**src/rtl/down_timer.sv**
```systemverilog
// down_timer: loadable down-counter with one-shot or periodic reload and a registered tc pulse.
// Define DOWN_TIMER_PRESCALER_EN to add the prescale port and a PRE_W tick prescaler.
module down_timer #(
   parameter int unsigned WIDTH = 8,
   parameter int unsigned PRE_W = 8
) (
   input  logic             clk,
   input  logic             rst,
   input  logic             load,
   input  logic [WIDTH-1:0] load_value,
   input  logic             start,
   input  logic             stop,
   input  logic             periodic,
   input  logic             enable,
`ifdef DOWN_TIMER_PRESCALER_EN
   input  logic [PRE_W-1:0] prescale,
`endif
   output logic [WIDTH-1:0] count,
   output logic             tc,
   output logic             busy
);

   typedef enum logic [0:0] {StIdle, StRun} state_e;

   state_e           state_q, state_d;
   logic [WIDTH-1:0] count_q, count_d;
   logic [WIDTH-1:0] reload_q, reload_d;
   logic [WIDTH-1:0] eff_reload;
   logic             tc_q, tc_d;
   logic             tick;

   if (WIDTH < 1 || PRE_W < 1) begin : g_param_check
      $error("down_timer: WIDTH and PRE_W must be at least 1");
   end

`ifdef DOWN_TIMER_PRESCALER_EN
   logic [PRE_W-1:0] pre_q, pre_d;
   logic             pre_wrap;

   assign pre_wrap = (pre_q == prescale);
   assign tick     = enable & pre_wrap;

   // Held at zero outside RUN so every RUN entry starts a fresh prescale period.
   always_comb begin
      pre_d = pre_q;
      if (state_q != StRun || stop) begin
         pre_d = '0;
      end else if (enable) begin
         pre_d = pre_wrap ? '0 : pre_q + 1'b1;
      end
   end

   always_ff @(posedge clk) begin
      if (rst) begin
         pre_q <= '0;
      end else begin
         pre_q <= pre_d;
      end
   end
`else
   assign tick = enable;
`endif

   // A load in the same cycle as start supplies the reload value directly.
   assign eff_reload = load ? load_value : reload_q;

   always_comb begin
      state_d  = state_q;
      count_d  = count_q;
      reload_d = load ? load_value : reload_q;
      tc_d     = 1'b0;
      unique case (state_q)
         StIdle: begin
            if (load) begin
               count_d = load_value;
            end
            if (start) begin
               if (eff_reload != '0) begin
                  state_d = StRun;
                  count_d = eff_reload;
               end else begin
                  tc_d    = 1'b1;
                  count_d = '0;
               end
            end
         end
         StRun: begin
            // stop takes priority over a terminal-count tick in the same cycle.
            if (stop) begin
               state_d = StIdle;
            end else if (tick) begin
               if (count_q != '0) begin
                  count_d = count_q - 1'b1;
               end else begin
                  tc_d = 1'b1;
                  if (periodic) begin
                     count_d = reload_q;
                  end else begin
                     state_d = StIdle;
                  end
               end
            end
         end
         default: state_d = StIdle;
      endcase
   end

   always_ff @(posedge clk) begin
      if (rst) begin
         state_q  <= StIdle;
         count_q  <= '0;
         reload_q <= '0;
         tc_q     <= 1'b0;
      end else begin
         state_q  <= state_d;
         count_q  <= count_d;
         reload_q <= reload_d;
         tc_q     <= tc_d;
      end
   end

   assign count = count_q;
   assign tc    = tc_q;
   assign busy  = (state_q == StRun);

endmodule
```
**config.mk**
```make
export PLATFORM = ihp-sg13g2
export DESIGN_NAME = down_timer
export DESIGN_NICKNAME = d
export VERILOG_FILES = /design/src/rtl/down_timer.sv
export SDC_FILE = /design/constraint.sdc
export NUM_CORES = 1
export LEC_CHECK = 0
export ABC_AREA = 0
export ABC_CLOCK_PERIOD_IN_PS = 2500
export BUFFER_PORTS_ARGS = -buffer_cell sg13g2_buf_2
export CORE_ASPECT_RATIO = 1.5
export CORE_MARGIN = 22
export CORE_UTILIZATION = 35
export CTS_CLUSTER_SIZE = 5
export DETAILED_ROUTE_END_ITERATION = 10
export PLACE_DENSITY = 0.55
export SETUP_SLACK_MARGIN = 0.15
export SLEW_MARGIN = 20
export SYNTH_ARGS = -nofsm -noshare
export SYNTH_HDL_FRONTEND = slang
export SYNTH_SLANG_ARGS = --single-unit
```
**constraint.sdc**
```tcl
create_clock -name clk -period 2.5 [get_ports clk]
set_input_delay 0.375 -clock clk [delete_from_list [all_inputs] [get_ports clk]]
set_output_delay 0.375 -clock clk [all_outputs]
set_load 0.02 [all_outputs]
```
==> impl_results.md <==
- Filler cells: 402
- CTS root buf: buf_4
- # resized after CTS: 0
- PortBufs: 24
- Final Cycle Share: 53.4%
- Pwr Density: 291 nW/um2
- Status: finished clean
- Starting DRT DRC Count: 70
- CTS clk-pin slew, worst paths: 0.04 ns
- Period minus WS final: 1.34 ns
- Multi-input gate area: 1150 um2
- Cell count after synthesis: 145
- DP Area: 2470 um2
- Fin cells: 194
- Tap Cells: 0
- Critical Path AT: 1.40 ns
- Sequential fraction of the synthesis area: 40.9%
- First-pass GRT wire length: 6830 um
- CP required: 2.56 ns
- Setup-failing EPs final: 0
- Wire per inst: 21.9 um
- CTS Buf Count: 5
- Post-CTS Repair Setup Buffers: 0
- Final TNS setup: 0 ns
- Largest net degree at the start of global routing: 9
- Initial Util: 35.7%
- RSZ-0062 raised after global routing: false
- Slew Limit Headroom: 91.5%
- Slew Limit Fails: 0
- DP Cell Count: 187
- Setup crit start kind: register
- Final ANT Viol Nets: 0
- FF+latch count, synth: 18
- Endpoints failing hold: 0
- Max-fanout violation count: 0
- Clock skew: 0.00433 ns
- Total inserted antenna cells: 0
- Crit. End Element: register
- Nets: 209
- Drt via density: 5.76
- DR vias: 1117
- Core area: 6030 um2
- Metal2 Routed Length: 2470 um
- Max cap viols: 0
- Fmax: 0.748 GHz
- FP Rows: 25
- Post-route DRC: 0
- Area of all sequential standard cells: 882 um2
- Syn_area_per_cell: 14.9 um2
- Peak VDD IR: 3640 uV
- Final WL: 4250 um
- CP max FO: 8
- Htree depth: 2
- Clock buffer depth: 2
- Grt ovf: 0
- Initial DRT Pass Iterations: 4
- # IOs: 25
- Die Footprint: 15100 um2
- Initial antenna violation count: 0
- Unique masters post-synth: 28
- Fin area: 2550 um2
- Total track usage: 4.11%
- Top_reg_cell synth: dfrbpq_1
- CTS tree: built
- Clock latency on the worst-skew pair: 0.19 ns
- Sink Count: 18
- Hold Path Class: in -> reg
- Share of cells above drive strength 1: 17.0%
- P&R area growth vs syn: 18.5%
- Util after Layout: 42.3%
- Die width: 108 um
- YS warnings: 1
- Worst Max-Slew Pin Slew: 0.214 ns
- Routed Metal3 length: 1640 um
- Hpwl dp: 3500 um
- Die Span Y: 140 um
- Critical path class: reg -> reg
- Post-Syn Area: 2160 um2
- Metal4 wire len: 141 um
- Vias in the first global route: 1156
- CTS Hold Buffers Added: 0
- Static Leak: 222 nW
- GP Congestion: 0.496
## critical path, stage by stage (launching register included)
cell	delay, ns
dfrbpq_1	0.24
nor4_1	0.24
and2_2	0.20
a21oi_2	0.10
buf_1	0.12
buf_1	0.15
o21ai_1	0.12
a21oi_1	0.05
## power by group
part,total [mW],switching (mW),internal (mW)
logic,0.155,0.0850,0.0696
registers,0.444,0.0234,0.421
clock network,0.145,0.0689,0.0759
## layer usage
metal	track usage, %	part of all wire (%)	vias up
Metal5	0	0	-
Metal4	0	3.3	0
Metal3	5.76	39	24
Metal2	11.6	58	484
Metal1	-	-	609
## cells in the final DEF (no fill, tap or decap)
| cell type | n |
|---|---|
| buf_1 | 9 |
| nand2b_1 | 19 |
| inv_1 | 5 |
| a21oi_1 | 16 |
| a21o_1 | 2 |
| or2_1 | 2 |
| a21oi_2 | 1 |
| xnor2_1 | 2 |
| a22oi_1 | 3 |
| nand3_1 | 3 |
| nor2b_1 | 2 |
| dfrbpq_1 | 18 |
| buf_2 | 24 |
| nor2_1 | 5 |
| o21ai_1 | 19 |
| buf_4 | 5 |
| a221oi_1 | 1 |
| nand2_1 | 14 |
| nand4_1 | 3 |
| inv_4 | 1 |
| mux2_1 | 8 |
| or4_1 | 3 |
| and2_2 | 1 |
| nor3_2 | 1 |
| nor4_1 | 6 |
| nor3_1 | 2 |
| tiehi | 18 |
| and2_1 | 1 |
## sequential cells by signal, summed over array words and instances, names as in the netlist
register	flops
tc	1
busy	1
reload_q	8
count	8
## layout make-up
class	instances	area share [%]
multi-input combinational	114	45.0
sequential	18	34.5
timing repair buffer	33	11.1
tie	18	5.11
clock buffer	5	2.84
inverter	4	1.07
clock inverter	2	0.426
## synth_stat cells, types with 4 or more instances
master / count / area share, %
nor4_1: 6 / 3.0
nand2b_1: 19 / 8.0
buf_4: 4 / 2.7
o21ai_1: 19 / 8.0
dfrbpq_1: 18 / 41
nor2_1: 5 / 1.7
nand2_1: 14 / 4.7
a21oi_1: 16 / 6.7
mux2_1: 8 / 6.7
## through the flow
stage          power, mW  hold slack [ns]  setup WS, ns
4_1_cts            0.751            0.314          1.16
6_report           0.744            0.320          1.16
2_1_floorplan      0.560            0.293          1.38
3_3_place_gp       0.600            0.323          1.13
3_5_place_dp       0.604            0.326          1.11
5_1_grt            0.782            0.316          1.03
## cells by family after synthesis
family	after synthesis	synth area share (%)
simple gates	62	26.4
other cells	1	0.337
xor+xnor	2	1.35
buf+inv	12	5.47
flops	18	40.9
compound gates	42	18.8
mux	8	6.73
## worst paths after layout
kind / start / to / slack, ns / cells past startpoint
worst max-delay path: count[6]$_SDFFE_PP0P_ / count[4]$_SDFFE_PP0P_ / 1.16 / 7
worst min-delay path: rst / reload_q[7]$_SDFF_PP0_ / 0.32 / 2
worst max register to register: count[6]$_SDFFE_PP0P_ / count[4]$_SDFFE_PP0P_ / 1.16 / 7
worst min register to register: reload_q[3]$_SDFF_PP0_ / reload_q[3]$_SDFF_PP0_ / 0.33 / 2
No activity file was read; power rests on OpenSTA's default activity.
